===== src/rtl/multi_port_register_file_pkg.sv =====
// Shared types and default geometry for the multi-port register file.
// Optional build macro used by the top level: REGFILE_BYPASS_EN (write-through forwarding).
package multi_port_register_file_pkg;

  typedef enum logic {
    IDLE  = 1'b0,
    CLEAR = 1'b1
  } state_t;

  localparam int unsigned DefaultAddressWidth  = 6;
  localparam int unsigned DefaultRegisterWidth = 16;
  localparam int unsigned DefaultReadPorts     = 2;
  localparam int unsigned DefaultZeroRegister  = 1;

endpackage


===== src/rtl/multi_port_register_file_if.sv =====
// Control, write and read-port bundle between the datapath control and the register file.
interface multi_port_register_file_if
  import multi_port_register_file_pkg::*;
#(
  parameter int unsigned AddressWidth  = DefaultAddressWidth,
  parameter int unsigned RegisterWidth = DefaultRegisterWidth,
  parameter int unsigned ReadPorts     = DefaultReadPorts
);

  logic                                      ClearRequest;
  logic                                      Busy;
  logic                                      WriteEnable;
  logic [AddressWidth-1:0]                   WriteAddress;
  logic [RegisterWidth-1:0]                  WriteData;
  logic                                      WriteError;
  logic [ReadPorts-1:0][AddressWidth-1:0]    ReadAddress;
  logic [ReadPorts-1:0][RegisterWidth-1:0]   ReadData;

  modport master (
    output ClearRequest, WriteEnable, WriteAddress, WriteData, ReadAddress,
    input  Busy, WriteError, ReadData
  );

  modport slave (
    input  ClearRequest, WriteEnable, WriteAddress, WriteData, ReadAddress,
    output Busy, WriteError, ReadData
  );

endinterface


===== src/rtl/register_file_clear_sequencer.sv =====
// Walks a zero write across every entry after reset or on request; flags writes attempted meanwhile.
module register_file_clear_sequencer
  import multi_port_register_file_pkg::*;
#(
  parameter int unsigned AddressWidth = DefaultAddressWidth
) (
  input  logic                    Clock,
  input  logic                    nReset,
  input  logic                    ClearRequest,
  input  logic                    WriteEnable,
  output logic                    Busy,
  output logic                    WriteError,
  output logic [AddressWidth-1:0] clear_index,
  output logic                    clear_write_c
);

  localparam int unsigned RegisterHeight = 1 << AddressWidth;
  localparam logic [AddressWidth-1:0] LastIndex = AddressWidth'(RegisterHeight - 1);

  state_t state;

  // ClearRequest is only looked at in IDLE, so a running clear is never restarted or stretched.
  always_ff @(posedge Clock or negedge nReset) begin
    if (!nReset) begin
      state       <= CLEAR;
      clear_index <= '0;
      Busy        <= 1'b1;
      WriteError  <= 1'b0;
    end else begin
      WriteError <= WriteEnable && (state == CLEAR);
      case (state)
        CLEAR: begin
          clear_index <= clear_index + AddressWidth'(1);
          if (clear_index == LastIndex) begin
            state <= IDLE;
            Busy  <= 1'b0;
          end
        end
        IDLE: begin
          if (ClearRequest) begin
            state       <= CLEAR;
            clear_index <= '0;
            Busy        <= 1'b1;
          end
        end
        default: begin
          state <= CLEAR;
          Busy  <= 1'b1;
        end
      endcase
    end
  end

  assign clear_write_c = (state == CLEAR);

endmodule


===== src/rtl/multi_port_register_file.sv =====
// One-write, N-read register file with optional hardwired zero entry and a self-clearing array.
// Define REGFILE_BYPASS_EN to forward same-cycle write data to matching read ports.
module multi_port_register_file
  import multi_port_register_file_pkg::*;
#(
  parameter int unsigned AddressWidth  = DefaultAddressWidth,
  parameter int unsigned RegisterWidth = DefaultRegisterWidth,
  parameter int unsigned ReadPorts     = DefaultReadPorts,
  parameter int unsigned ZeroRegister  = DefaultZeroRegister
) (
  input  logic                      Clock,
  input  logic                      nReset,
  multi_port_register_file_if.slave bus
);

  localparam int unsigned RegisterHeight = 1 << AddressWidth;

  logic                                    busy;
  logic                                    write_error;
  logic [AddressWidth-1:0]                 clear_index;
  logic                                    clear_write_c;
  logic                                    write_ok_c;
  logic [RegisterWidth-1:0]                registers [RegisterHeight];
  logic [ReadPorts-1:0][RegisterWidth-1:0] read_data_c;

  register_file_clear_sequencer #(
    .AddressWidth (AddressWidth)
  ) u_clear_sequencer (
    .Clock         (Clock),
    .nReset        (nReset),
    .ClearRequest  (bus.ClearRequest),
    .WriteEnable   (bus.WriteEnable),
    .Busy          (busy),
    .WriteError    (write_error),
    .clear_index   (clear_index),
    .clear_write_c (clear_write_c)
  );

  // A write lands only in IDLE and never on the hardwired zero entry.
  assign write_ok_c = bus.WriteEnable && !busy
                      && !((ZeroRegister != 0) && (bus.WriteAddress == '0));

  // Storage is deliberately unreset; the clear sequencer defines its contents.
  always_ff @(posedge Clock) begin
    if (clear_write_c) begin
      registers[clear_index] <= '0;
    end else if (write_ok_c) begin
      registers[bus.WriteAddress] <= bus.WriteData;
    end
  end

  always_comb begin
    read_data_c = '0;
    for (int p = 0; p < int'(ReadPorts); p++) begin
      if (busy || ((ZeroRegister != 0) && (bus.ReadAddress[p] == '0))) begin
        read_data_c[p] = '0;
`ifdef REGFILE_BYPASS_EN
      end else if (write_ok_c && (bus.ReadAddress[p] == bus.WriteAddress)) begin
        read_data_c[p] = bus.WriteData;
`endif
      end else begin
        read_data_c[p] = registers[bus.ReadAddress[p]];
      end
    end
  end

  assign bus.ReadData   = read_data_c;
  assign bus.Busy       = busy;
  assign bus.WriteError = write_error;

endmodule

===== src/flat_wrapper.sv =====
// flat-port wrapper written by rule: the top's interface ports become plain ports
module multi_port_register_file_flat import multi_port_register_file_pkg::*;
#(
  parameter int unsigned AddressWidth  = DefaultAddressWidth,
  parameter int unsigned RegisterWidth = DefaultRegisterWidth,
  parameter int unsigned ReadPorts     = DefaultReadPorts,
  parameter int unsigned ZeroRegister  = DefaultZeroRegister
)
  (Clock, nReset, bus_ClearRequest, bus_WriteEnable, bus_WriteAddress, bus_WriteData, bus_ReadAddress, bus_Busy, bus_WriteError, bus_ReadData);
  multi_port_register_file_if #(.AddressWidth(AddressWidth), .RegisterWidth(RegisterWidth), .ReadPorts(ReadPorts)) bus_i ();
  input  logic Clock;
  input  logic nReset;
  input wire logic [$bits(bus_i.ClearRequest)-1:0] bus_ClearRequest;
  input wire logic [$bits(bus_i.WriteEnable)-1:0] bus_WriteEnable;
  input wire logic [$bits(bus_i.WriteAddress)-1:0] bus_WriteAddress;
  input wire logic [$bits(bus_i.WriteData)-1:0] bus_WriteData;
  input wire logic [$bits(bus_i.ReadAddress)-1:0] bus_ReadAddress;
  output wire logic [$bits(bus_i.Busy)-1:0] bus_Busy;
  output wire logic [$bits(bus_i.WriteError)-1:0] bus_WriteError;
  output wire logic [$bits(bus_i.ReadData)-1:0] bus_ReadData;
  assign bus_i.ClearRequest = bus_ClearRequest;
  assign bus_i.WriteEnable = bus_WriteEnable;
  assign bus_i.WriteAddress = bus_WriteAddress;
  assign bus_i.WriteData = bus_WriteData;
  assign bus_i.ReadAddress = bus_ReadAddress;
  assign bus_Busy = bus_i.Busy;
  assign bus_WriteError = bus_i.WriteError;
  assign bus_ReadData = bus_i.ReadData;
  multi_port_register_file #(.AddressWidth(AddressWidth), .RegisterWidth(RegisterWidth), .ReadPorts(ReadPorts), .ZeroRegister(ZeroRegister)) u_core (.Clock(Clock), .nReset(nReset), .bus(bus_i));
endmodule

===== config.mk =====
export PLATFORM = asap7
export DESIGN_NAME = multi_port_register_file_flat
export DESIGN_NICKNAME = d
export VERILOG_FILES = /design/src/rtl/multi_port_register_file_pkg.sv /design/src/rtl/multi_port_register_file_if.sv /design/src/rtl/register_file_clear_sequencer.sv /design/src/rtl/multi_port_register_file.sv /design/src/flat_wrapper.sv
export SDC_FILE = /design/constraint.sdc
export NUM_CORES = 1
export LEC_CHECK = 0
export BUFFER_PORTS_ARGS = -buffer_cell BUFx2_ASAP7_75t_R
export CAP_MARGIN = 15
export CORE_MARGIN = 0.75
export CORE_UTILIZATION = 50
export CORNER = TC
export CTS_CLUSTER_SIZE = 10
export DETAILED_ROUTE_END_ITERATION = 6
export MAX_ROUTING_LAYER = M5
export PLACE_DENSITY_LB_ADDON = 0.1
export SYNTH_ARGS = -nofsm -noshare
export SYNTH_HDL_FRONTEND = slang
export SYNTH_SLANG_ARGS = --single-unit

===== constraint.sdc =====
# times in ps, capacitances in fF
create_clock -name Clock -period 350 [get_ports Clock]
set_input_delay 17.5 -clock Clock [delete_from_list [all_inputs] [get_ports Clock]]
set_output_delay 17.5 -clock Clock [all_outputs]
set_load 2 [all_outputs]

Word-level counts from Yosys, hierarchy flattened
Memory sizes are Yosys's and may differ from the RTL's. Index checks and enable logic that the tools add are counted.

RAM bits: 1024. Memories: 1. Output and inout port bits: 34. Bits in registers: 9.

Memories: u_core.registers (depth 64, width 16, rd ports 2, clocked after memory_dff 0, write ports 1, RTL line multi_port_register_file.sv:23) `logic [RegisterWidth-1:0] registers [RegisterHeight];`.

Bitwise operators: 1. Reduce and logical (&&, ||, !) cells: 12. Eq/ne operators: 3. Add/subtract/negate cells: 1. Mux-type cells: 18.

Operator list (number): two-way mux 16 bit (3); logical NOT 6 bit (3); OR reduction 16 bit (1); two-way mux 6 bit (2); case mux 6 bit (2 select lines) (1); two-way mux 1 bit (10); adder 6 x 1 -> 6 bit (second input constant) (1); equality test 6 bit (second input constant) (1); case mux 1 bit (2 select lines) (2); logical AND 1 bit (3); logical NOT 1 bit (2); logical OR 1 bit (2); != test 2 x 1 -> 1 bit (second input constant) (1); != test 2 bit (second input constant) (1); AND reduction 2 bit (1); inverter 1 bit (1).

Logic depth before layout (Yosys ltp)
Gate-level depths: netlist of the first run.

Depth in word-level cells: 8. Gate-level depth with buffers: 11. Depth with buffers taken out: 6.

Hierarchy
From an unflattened synthesis of the first run, not the netlist that was laid out.

Cell total of the unflattened synthesis: 7429. Area total of the unflattened synthesis: 888.403 µm².

By module, submodules not included: multi_port_register_file (area each 881.900 µm², cells each 7383, times used 1); register_file_clear_sequencer (area each 6.503 µm², cells each 46, times used 1).

Least setup slack after synthesis of the first run
OpenSTA, ideal clock, no wires.

Kind: reg-to-reg. Start: reg u_core.u_clear_sequencer.Busy. End: mem u_core.registers[43][11] (netlist bit). Period minus slack after synthesis: 360.7 ps. Buffers on the path: 3. Arrival: 342.7 ps. Setup slack: -10.7 ps. Stages on the path, launching flop included: 10. Required time: 332.0 ps. Cell sequence: DFFASRHQNx1 -> AND3x1 -> BUFx6f -> BUFx6f -> OA211x2 -> AO21x1 -> OR4x2 -> BUFx4f -> NAND2x1 -> OA21x2.

Word-level cells in the longest chain between the ends: 8. Elaborated cells between the ends (all ways): 10. Classes of those cells: mux: 6; reduce/logical: 4.

RTL lines: from (decl) (RTL line register_file_clear_sequencer.sv:11) `output logic Busy,`; from (signal assigned) (RTL line register_file_clear_sequencer.sv:27) `Busy <= 1'b1;`; from (signal assigned) (RTL line register_file_clear_sequencer.sv:36) `Busy <= 1'b0;`; from (signal assigned) (RTL line register_file_clear_sequencer.sv:43) `Busy <= 1'b1;`; logical NOT 1 bit (*) (RTL line multi_port_register_file.sv:40) `assign write_ok_c = bus.WriteEnable && !busy`; logical AND 1 bit (*) (RTL line multi_port_register_file.sv:40); logical AND 1 bit (*) (RTL line multi_port_register_file.sv:41) `&& !((ZeroRegister != 0) && (bus.WriteAddress == '0));`; two-way mux 1 bit (*) (RTL line multi_port_register_file.sv:47) `end else if (write_ok_c) begin`; two-way mux 1 bit (*) (RTL line multi_port_register_file.sv:45) `if (clear_write_c) begin`; two-way mux 1 bit (implied by the code) (*) (RTL line multi_port_register_file.sv:48) `registers[bus.WriteAddress] <= bus.WriteData;`; OR reduction 16 bit (no source line); two-way mux 16 bit (no source line), or another cell as far along; to (decl) (RTL line multi_port_register_file.sv:23).

Every way passes the cells marked *; elsewhere a longest branch is shown, timed or not.

==> results of run 1 <==
==> worst max-delay path: cells and delay by family, from the launching register on <==
kind | cells | cell delay (ps)
AO/OA/AOI/OAI | 5 | 199
flip-flops | 1 | 53
AND/OR/NAND/NOR | 1 | 26
buffers and inverters | 1 | 22
==> area by class of cell <==
class / count / area (um^2)
clock buffers: 118 / 35.5
clock inverters: 6 / 1.66
fillers: 8995 / 722
inverters: 497 / 21.9
multi-input cells: 5112 / 509
flip-flops and latches: 1033 / 302
well taps: 386 / 11.3
tie cells: 9 / 0.394
repair buffers: 1061 / 134
==> flip-flops by register name (all words and copies together) (netlist names) <==
signal / count
u_core.registers: 1024
u_core.u_clear_sequencer.Busy: 1
u_core.u_clear_sequencer.WriteError: 1
u_core.u_clear_sequencer.clear_index: 6
u_core.u_clear_sequencer.clear_write_c: 1
==> synth_stat cells, types with 17 or more instances <==
library cell / number
OA211x2: 611
NAND2x1: 981
AND3x4: 21
NOR2x1: 825
DFFHQNx1: 1024
AND3x1: 118
AND2x2: 309
OA33x2: 19
AO21x1: 1187
OR2x2: 54
BUFx6f: 30
BUFx2: 551
AO22x1: 43
OA21x2: 408
OR4x1: 33
OA31x2: 24
OR3x1: 157
AO33x2: 21
AO221x1: 23
OAI21x1: 53
AO32x1: 17
INVx1: 497
BUFx3: 88
AOI21x1: 39
BUFx4f: 27
AOI22x1: 70
==> what timing repair did <==
item | in CTS | in global routing
pin swaps | 139 | 113
setup buffers | 105 | 91
hold buffers | 69 | 1
gates cloned | 44 | 69
resized for setup | 330 | 354
setup endpoints to repair | 392 | 1056
hold endpoints to repair | 1026 | 7
==> cell families after synthesis <==
| kind of cell | after synthesis | share of synthesized area, % |
|---|---|---|
| compound gates | 2558 | 30.6 |
| xor+xnor | 2 | 0.0367 |
| buf+inv | 1194 | 8.83 |
| flops | 1033 | 34.5 |
| other cells | 1 | 0.00500 |
| simple gates | 2550 | 26.0 |
==> power breakdown <==
part	internal (W)	switching, W
Combinational	0.000393	0.000491
Clock	0.00217	0.00148
Sequential	0.00351	0.0000000780
Total	0.00607	0.00198
==> worst min-delay path by stage <==
stage                            startpoint                                       endpoint  slack, ps
after detailed placement             nReset  u_core.u_clear_sequencer.WriteError$_DFF_PN0_         21
after floorplan                      nReset      u_core.u_clear_sequencer.Busy$_DFFE_PN1P_         -9
after global placement               nReset  u_core.u_clear_sequencer.WriteError$_DFF_PN0_         21
after CTS                 bus_WriteData[14]             u_core.registers[12][14]$_DFFE_PP_        0.2
after global routing      bus_WriteData[14]             u_core.registers[25][14]$_DFFE_PP_          4
final                      bus_WriteData[8]              u_core.registers[63][8]$_DFFE_PP_         16
==> metrics by stage <==
| step | std cells | power, W | instance area (um^2) | setup TNS, ps | setup slack [ps] |
|---|---|---|---|---|---|
| after floorplan | 7346 | 0.00421 | 875 | -819 | -8.14 |
| after global placement | 7723 | 0.00444 | 910 | -334 | -21.1 |
| after detailed placement | 7723 | 0.00445 | 910 | -513 | -24.4 |
| after CTS | 8065 | 0.00802 | 983 | -23409 | -106 |
| after global routing | 8222 | 0.00818 | 1020 | -51279 | -108 |
| final | 8222 | 0.00805 | 1020 | -47672 | -98.2 |
==> routing by layer <==
| metal | vias up | global-route usage, % | part of all wire [%] |
|---|---|---|---|
| M3 | 5658 | 38.5 | 51 |
| M5 | 0 | 3.18 | 3.2 |
| M6 | 0 | - | 0 |
| M2 | 41000 | 40.0 | 34 |
| M1 | 25800 | - | - |
| M4 | 571 | 3.54 | 12 |
| M7 | - | - | 0 |
==> impl_metrics.env, run 1 <==
export IMPL_die_w_um=43.3
export IMPL_htreeDepth=3
export IMPL_clk_pin_slew_ps=12
export IMPL_die_area_um2=1880
export IMPL_hold_class="in -> reg"
export IMPL_crit_slowest_cell="OA33x2"
export IMPL_cts_buffers=113
export IMPL_wl_m3_mm=15.5
export IMPL_diodes=0
export IMPL_synth_top_area_share_pct=34.1
export IMPL_ys_seq_area_share_pct=34.5
export IMPL_cellLeakagePower_nw=1160
export IMPL_yosysWarnings=1
export IMPL_crit_path_end="bus_ReadData[23]"
export IMPL_peakVddDrop_mv=5.34
export IMPL_syn2layout_area_growth_pct=16.2
export IMPL_ys_types=43
export IMPL_required_ps=333
export IMPL_clk_path_buf_depth=3
export IMPL_final_common_cell="AO21x1"
export IMPL_start_util_pct=50.3
export IMPL_synth_top_area_cell="DFFHQNx1"
export IMPL_num_vias=73100
export IMPL_fin_util_pct=58.5
export IMPL_start_kind="register"
export IMPL_core_region_area_um2=1740
export IMPL_critPathArrivalTime_ps=431
export IMPL_cts_root_buffer="BUFx8"
export IMPL_drt_wl_total_mm=30.6
export IMPL_tritoncts="built"
export IMPL_violations="negative setup slack"
export IMPL_drv_cap=0
export IMPL_crit_chain="AND2x2, AO21x1, AO222x2, AOI211x1, OA33x2, OA31x2, BUFx6f"
export IMPL_post_synth_cell_area_avg_um2=0.119
export IMPL_synth_cells=7338
export IMPL_drt_iter0_markers=1829
export IMPL_gp_congestion=0.731
export IMPL_grt_pass1_vias=59000
export IMPL_max_freq_ghz=2.23
export IMPL_ys_flop_type="DFFHQNx1"
export IMPL_grt_pass1_wl_mm=39.8
export IMPL_min_path_cells=6
export IMPL_min_period_ps=448
export IMPL_viasPerCell=8.89
export IMPL_drt_pass1_iter_count=7
export IMPL_drtAntennaViolNets=0
export IMPL_worstSkewPairLatency_ps=122
export IMPL_rrSetupSlack_ps=-68
export IMPL_num_rows=154
export IMPL_whs_ps=15.7
export IMPL_timing_slew_headroom_pct=42.4
export IMPL_final_cell_mix="AO21x1 (1177), DFFHQNx1 (1024), NAND2x1 (928)"
export IMPL_rr_startpoint="u_core.u_clear_sequencer.Busy$_DFFE_PN1P_"
export IMPL_grt_overflow_total=0
export IMPL_synth_area_top_cells="DFFHQNx1 (34%), AO21x1 (12%), NAND2x1 (9.8%), NOR2x1 (8.3%), OA211x2 (8.1%)"
export IMPL_wl_per_cell_um=3.72
export IMPL_fin_worst_skew_ps=14.1
export IMPL_endpoint_kind="primary output"
export IMPL_dp_hpwl_mm=19.8
export IMPL_power_density_nw_per_um2=7920
export IMPL_wl_m4_mm=3.82
export IMPL_clock_sinks=1033
export IMPL_drc=0
export IMPL_worst_slew_pin_slew_ps=184
export IMPL_setup_viol=1056
export IMPL_wl_m2_mm=10.3
export IMPL_synth_seq_cells=1033
export IMPL_worstSetupPathType="reg -> out"
export IMPL_maxSlewViolCount=0
export IMPL_cp_startpoint="u_core.registers[62][7]$_DFFE_PP_"
export IMPL_worstPathMaxFanout=2
export IMPL_max_stage_delay_ps=54
export IMPL_r2r_end="u_core.registers[45][6]$_DFFE_PP_"
export IMPL_grtUsageTotal_pct=23.0
export IMPL_min_period_over_period_pct=128
export IMPL_fp_dieH_um=43.3
export IMPL_hold_viol_final=0
export IMPL_final_nets=7865
export IMPL_port_buffers=71
export IMPL_grt_start_max_net_pins=65
export IMPL_drive_gt1_share_pct=37.5
export IMPL_rsz0062_at_grt="true"
export IMPL_finalWorstSetupSlack_ps=-98.2
export IMPL_status="finished, violations left"
export IMPL_netlist_area_um2=875
export IMPL_synthArstFlopShare_pct=0.871
export IMPL_ioPinCount=72
export IMPL_worstRegToRegCells=13
No activity file was read; power rests on OpenSTA's default activity.
==> run 2, diff against run 1 <==
==> constraint.sdc (replaced) <==
# times in ps, capacitances in fF
create_clock -name Clock -period 490 [get_ports Clock]
set_input_delay 24.5 -clock Clock [delete_from_list [all_inputs] [get_ports Clock]]
set_output_delay 24.5 -clock Clock [all_outputs]
set_load 2 [all_outputs]
==> run 2 against run 1 <==
  * The run still ends with negative setup slack unresolved
  * Clock-buffer cell count unchanged
  * Cell count decreased by 8.5%
  * Global-route usage decreased by 1.1 points
  * Wire length decreased by 9.6%
  * Combinational power decreased by 34%
  * Utilization decreased by 6.3 points
==> impl_metrics.env, run 2 (synthesized netlist as in run 1, its figures left out) <==
export IMPL_status="finished, violations left"
export IMPL_violations="negative setup slack"
export IMPL_dp_hpwl_mm=18.0
export IMPL_grt_start_max_net_pins=83
export IMPL_wl_m3_mm=12.9
export IMPL_diodes=0
export IMPL_drt_pass1_iter_count=4
export IMPL_grtUsageTotal_pct=21.9
export IMPL_largest_reg_flops=1024
export IMPL_drtAntennaViolNets=0
export IMPL_drt_wl_total_mm=27.6
export IMPL_die_area_um2=1880
export IMPL_finalWorstSetupSlack_ps=-4.34
export IMPL_holdCritStartpoint="bus_WriteData[13]"
export IMPL_grt_overflow_total=0
export IMPL_drv_cap=0
export IMPL_clkPwrFrac_pct=45.9
export IMPL_viasPerCell=9.02
export IMPL_crit_slowest_cell="OA211x2"
export IMPL_switchingPower_w=0.00141
export IMPL_start_kind="input port"
export IMPL_cp_startpoint="bus_ReadAddress[0]"
export IMPL_worstSkewPairLatency_ps=124
export IMPL_maxSlewViolCount=0
export IMPL_die_w_um=43.3
export IMPL_port_buffers=71
export IMPL_final_common_cell="AO21x1"
export IMPL_min_path_cells=6
export IMPL_max_freq_ghz=2.02
export IMPL_cellLeakagePower_nw=898
export IMPL_min_period_ps=494
export IMPL_comb_power_share_pct=10.3
export IMPL_wl_m4_mm=3.69
export IMPL_drive_gt1_share_pct=28.3
export IMPL_final_cell_mix="AO21x1 (1187), DFFHQNx1 (1024), NAND2x1 (981)"
export IMPL_clock_sinks=1033
export IMPL_rrSetupSlack_ps=44
export IMPL_worstSetupPathType="in -> out"
export IMPL_setup_viol=2
export IMPL_core_region_area_um2=1740
export IMPL_cts_buffers=113
export IMPL_hold_class="in -> reg"
export IMPL_max_stage_delay_ps=60
export IMPL_start_util_pct=50.3
export IMPL_grt_pass1_vias=56000
export IMPL_rsz0062_at_grt="false"
export IMPL_drc=0
export IMPL_worst_slew_pin_slew_ps=223
export IMPL_fill_cells=9034
export IMPL_num_rows=154
export IMPL_worstRegToRegCells=9
export IMPL_critPathArrivalTime_ps=470
export IMPL_required_ps=466
export IMPL_internal_power_w=0.00431
export IMPL_fp_dieH_um=43.3
export IMPL_htreeDepth=3
export IMPL_endpoint_kind="primary output"
export IMPL_seqPwrFrac_pct=43.8
export IMPL_clk_pin_slew_ps=12
export IMPL_tritoncts="built"
export IMPL_wl_per_cell_um=3.67
export IMPL_biggestRegsByFlops="u_core.registers: 1024 flops, u_core.u_clear_sequencer.clear_index: 6 flops"
export IMPL_min_period_over_period_pct=101
export IMPL_power_density_nw_per_um2=6300
export IMPL_drt_iter0_markers=1837
export IMPL_syn2layout_area_growth_pct=3.73
export IMPL_worstPathMaxFanout=54
export IMPL_placedInstanceArea_um2=864
export IMPL_fin_worst_skew_ps=14.7
export IMPL_cts_setup_buffers=0
export IMPL_whs_endpoint="u_core.registers[21][13]$_DFFE_PP_"
export IMPL_final_nets=7166
export IMPL_crit_chain="BUFx8, INVx4, BUFx6f, OA211x2, OR3x1, AND3x1, OR4x1, AO22x1, BUFx2"
export IMPL_ioPinCount=72
export IMPL_whs_ps=15.2
export IMPL_timing_slew_headroom_pct=30.2
export IMPL_hold_viol_final=0
export IMPL_stdcell_area_um2=907
export IMPL_clk_path_buf_depth=3
export IMPL_peakVddDrop_mv=3.72
export IMPL_switching_share_pct=24.6
export IMPL_grt_pass1_wl_mm=37.8
export IMPL_num_vias=67800
export IMPL_rr_startpoint="u_core.u_clear_sequencer.clear_write_c$_DFF_PN1_"
export IMPL_wl_m2_mm=10.1
export IMPL_r2r_end="u_core.registers[58][3]$_DFFE_PP_"
export IMPL_regMostFlops="u_core.registers"
export IMPL_cts_root_buffer="BUFx8"
export IMPL_gp_congestion=0.723
==> run 2: changes by cell type in the layout (fill, tap and decap cells not counted), moves of 23 or more <==
| cell | delta |
|---|---|
| NOR2x1 | +122 |
| AND3x1 | +23 |
| BUFx6f | -262 |
| NAND2x1 | +53 |
| BUFx3 | -283 |
| NAND2x2 | -53 |
| BUFx12f | -106 |
| BUFx4f | -37 |
| NOR2x2 | -122 |
==> run 2: critical path: cells and delay by family <==
kind | cells | cell delay [ps]
simple gates | 3 | 102
compound gates | 2 | 105
buf+inv | 4 | 151
==> run 2: per-layer routing <==
metal  up-vias  track usage, %  share of wire (%)
M6           0               -                  0
M5           0            3.62                3.3
M7           -               -                  0
M2       37900            39.5                 37
M1       24400               -                  -
M4         473            5.73                 13
M3        5016            33.4                 47
==> run 2: how the worst max path moves through the flow <==
| stage | end | slack, ps | cells past startpoint |
|---|---|---|---|
| 2_1_floorplan | u_core.registers[43][11]$_DFFE_PP_ | 129 | 9 |
| 3_3_place_gp | bus_ReadData[13] | 23 | 9 |
| 3_5_place_dp | bus_ReadData[13] | 21 | 9 |
| 4_1_cts | bus_ReadData[0] | 17 | 7 |
| 5_1_grt | bus_ReadData[13] | 0.4 | 9 |
| 6_report | bus_ReadData[13] | -4 | 9 |
==> run 2: power by group through the flow <==
stage / logic [W] / registers (W) / clock network [W]
floorplan: 0.000440 / 0.00257 / 0
global placement: 0.000564 / 0.00257 / 0
detailed placement: 0.000564 / 0.00257 / 0
CTS: 0.000572 / 0.00251 / 0.00263
global route: 0.000599 / 0.00250 / 0.00272
finish: 0.000586 / 0.00251 / 0.00263
==> run 2: per-stage QoR <==
step                utilization [%]  setup WS (ps)  total power (W)  TNS (ps)  instances
floorplan                         -            129          0.00301         0       7346
global placement               49.7           22.7          0.00313         0       7345
detailed placement             49.7           21.4          0.00314         0       7345
CTS                            52.2           17.1          0.00571         0       7523
global route                   52.2          0.390          0.00583         0       7524
finish                         52.2          -4.34          0.00572     -6.55       7524
==> run 2: layout make-up <==
cell class                 instances  area (um^2)  share of cell area (%)
clock buffer                     118         35.5                    3.92
tap                              386         11.3                    1.24
multi-input combinational       5110          496                    54.6
sequential                      1033          302                    33.3
clock inverter                     7         2.74                   0.302
inverter                         497         22.2                    2.44
tie                                9        0.394                  0.0434
timing repair buffer             364         37.8                    4.16
==> run 2: timing repair <==
item / CTS / global route
endpoints found under the setup margin: 0 / 15
hold endpoints to repair: 420 / 0
gates resized for setup: 0 / 4
hold buffers: 53 / 0
==> run 3, diff against run 2 <==
--- a/config.mk
+++ b/config.mk
@@ -5,15 +5,15 @@
 export SDC_FILE = /design/constraint.sdc
 export NUM_CORES = 1
 export LEC_CHECK = 0
-export BUFFER_PORTS_ARGS = -buffer_cell BUFx2_ASAP7_75t_R
+export BUFFER_PORTS_ARGS = -buffer_cell BUFx3_ASAP7_75t_R
 export CAP_MARGIN = 15
-export CORE_MARGIN = 0.75
 export CORE_UTILIZATION = 50
 export CORNER = TC
 export CTS_CLUSTER_SIZE = 10
 export DETAILED_ROUTE_END_ITERATION = 6
 export MAX_ROUTING_LAYER = M5
 export PLACE_DENSITY_LB_ADDON = 0.1
+export SKIP_LAST_GASP = 1
 export SYNTH_ARGS = -nofsm -noshare
 export SYNTH_HDL_FRONTEND = slang
 export SYNTH_SLANG_ARGS = --single-unit
==> run 3 against run 2 <==
  * Largest power group unchanged
  * Sequential share of layout area is 0.071 points higher
  * Maximum frequency grew 4.4%
  * The flow now finishes without violations
  * Worst hold slack got worse by 1.4 ps
  * Combinational power hardly changed
  * Cell count down 0.11%
  * Clock skew up 2.2 ps
  * Clock-buffer cell count rose by 4
==> impl_metrics.env, run 3 (synthesized netlist as in run 1, its figures left out) <==
export IMPL_syn2layout_area_growth_pct=3.51
export IMPL_internal_power_w=0.00433
export IMPL_start_util_pct=50.3
export IMPL_largest_reg_flops=1024
export IMPL_diodes=0
export IMPL_wl_per_cell_um=3.62
export IMPL_final_common_cell="AO21x1"
export IMPL_multiInputGateArea_um2=496
export IMPL_register_area_um2=302
export IMPL_regMostFlops="u_core.registers"
export IMPL_comb_power_share_pct=10.2
export IMPL_drt_pass1_iter_count=6
export IMPL_switching_share_pct=24.3
export IMPL_clk_pin_slew_ps=14
export IMPL_cts_root_buffer="BUFx8"
export IMPL_worstPathMaxFanout=55
export IMPL_grt_overflow_total=0
export IMPL_die_area_um2=1920
export IMPL_cts_buffers=113
export IMPL_peakVddDrop_mv=3.60
export IMPL_min_period_over_period_pct=96.6
export IMPL_worst_path_buf_inv=4
export IMPL_critPathArrivalTime_ps=449
export IMPL_seqPwrFrac_pct=43.8
export IMPL_num_rows=154
export IMPL_power_density_nw_per_um2=6320
export IMPL_dp_hpwl_mm=18.0
export IMPL_timing_slew_headroom_pct=22.9
export IMPL_max_stage_delay_ps=66
export IMPL_final_cell_mix="AO21x1 (1187), DFFHQNx1 (1024), NAND2x1 (981)"
export IMPL_crit_slowest_cell="BUFx10"
export IMPL_maxSlewViolCount=0
export IMPL_fp_dieH_um=43.8
export IMPL_clkPwrFrac_pct=45.9
export IMPL_r2r_end="u_core.registers[58][14]$_DFFE_PP_"
export IMPL_setup_viol=0
export IMPL_grt_busiest_layer="M2"
export IMPL_grtUsageTotal_pct=21.4
export IMPL_min_period_ps=474
export IMPL_worst_slew_pin_slew_ps=247
export IMPL_grt_start_max_net_pins=86
export IMPL_worstSkewPairLatency_ps=125
export IMPL_clock_sinks=1033
export IMPL_drv_cap=0
export IMPL_crit_chain="BUFx4, BUFx10, BUFx3, OA211x2, OA21x2, AO21x1, OA21x2, OA31x2, BUFx3"
export IMPL_status="finished clean"
export IMPL_clk_path_buf_depth=3
export IMPL_post_place_ws_ps=53.7
export IMPL_rrSetupSlack_ps=42
export IMPL_drt_iter0_markers=1618
export IMPL_max_freq_ghz=2.11
export IMPL_tritoncts="built"
export IMPL_port_buffers=71
export IMPL_fill_cells=9107
export IMPL_grtUsagem2_pct=38.0
export IMPL_grt_pass1_vias=56000
export IMPL_core_region_area_um2=1740
export IMPL_rr_startpoint="u_core.u_clear_sequencer.clear_write_c$_DFF_PN1_"
export IMPL_use_m3_pct=32.2
export IMPL_drt_wl_total_mm=27.2
export IMPL_ioPinCount=72
export IMPL_start_kind="input port"
export IMPL_biggestRegsByFlops="u_core.registers: 1024 flops, u_core.u_clear_sequencer.clear_index: 6 flops"
export IMPL_cellLeakagePower_nw=896
export IMPL_hold_viol_final=0
export IMPL_drive_gt1_share_pct=28.3
export IMPL_setup_tns_ps=0
export IMPL_grt_pass1_wl_mm=37.6
export IMPL_gp_congestion=0.714
export IMPL_stdcell_area_um2=905
export IMPL_critPathTopFamily="compound AO/OA/AOI/OAI gates"
export IMPL_finalWorstSetupSlack_ps=16.5
export IMPL_viasPerCell=9.03
export IMPL_required_ps=466
export IMPL_rsz0062_at_grt="false"
export IMPL_worstSetupPathType="in -> out"
export IMPL_switchingPower_w=0.00139
export IMPL_fin_worst_skew_ps=16.9
export IMPL_cts_setup_buffers=0
export IMPL_die_w_um=43.8
export IMPL_num_vias=67900
export IMPL_worstRegToRegCells=8
export IMPL_placedInstanceArea_um2=864
export IMPL_cts_repair_resized=0
export IMPL_drtAntennaViolNets=0
export IMPL_endpoint_kind="primary output"
export IMPL_hold_class="in -> async"
export IMPL_htreeDepth=3
export IMPL_final_nets=7156
export IMPL_m4_usage_pct=6.33
export IMPL_drc=0
[run 3: cell types whose count changed in the layout (fill, tap and decap cells not counted), sizes merged]
cell	delta
BUF	-6
INV	+2
CKINVDC	-4
[run 3: how the worst max path moves through the flow]
stage	from	to	cells after the start
3_5_place_dp	bus_ReadAddress[6]	bus_ReadData[31]	9
3_3_place_gp	bus_ReadAddress[6]	bus_ReadData[31]	9
5_1_grt	u_core.registers[63][11]$_DFFE_PP_	bus_ReadData[11]	7
4_1_cts	u_core.registers[63][11]$_DFFE_PP_	bus_ReadData[11]	7
2_1_floorplan	u_core.u_clear_sequencer.Busy$_DFFE_PN1P_	u_core.registers[43][11]$_DFFE_PP_	9
6_report	bus_ReadAddress[6]	bus_ReadData[18]	9
[run 3: routing by layer]
| metal | routed length, um | vias up | share of wire [%] |
|---|---|---|---|
| M4 | 3690 | 515 | 14 |
| M1 | - | 24400 | - |
| M3 | 12600 | 4777 | 46 |
| M7 | 0 | - | 0 |
| M2 | 9930 | 38200 | 37 |
| M6 | 0 | 0 | 0 |
| M5 | 995 | 0 | 3.7 |
[run 3: area by class of cell]
type,instances,area share (%)
clock buffer,122,4.01
tie,9,0.0435
sequential,1033,33.4
timing repair buffer,354,4.04
inverter,497,2.42
multi-input combinational,5110,54.7
tap,386,1.24
clock inverter,5,0.167
[run 3: repair_timing]
item / CTS / global route
endpoints found under the hold margin: 319 / 0
setup endpoints to repair: 0 / 0
hold buffers: 53 / 0
[run 3: worst reg2reg max path, stage delays in order, from the launching register on]
cell	delay (ps)
DFFASRHQNx1	59
AND3x1	37
BUFx3	38
OA21x2	63
AO32x1	73
AND3x1	40
BUFx3	55
NOR2x1	43
AO21x1	26
[run 3: power by group through the flow]
stage	logic (W)	clock network (W)	registers (W)
after floorplan	0.000440	0	0.00257
after global placement	0.000565	0	0.00257
after detailed placement	0.000565	0	0.00257
after CTS	0.000573	0.00263	0.00251
after global routing	0.000598	0.00272	0.00250
final	0.000585	0.00263	0.00251
[run 3: through the flow]
step | power, W | hold WS, ps | utilization (%) | instances
2_1_floorplan | 0.00301 | -2.17 | - | 7346
3_3_place_gp | 0.00314 | 23.1 | 49.7 | 7336
3_5_place_dp | 0.00314 | 23.1 | 49.7 | 7336
4_1_cts | 0.00571 | 0.124 | 52.1 | 7516
5_1_grt | 0.00582 | 3.99 | 52.1 | 7516
6_report | 0.00572 | 13.8 | 52.1 | 7516
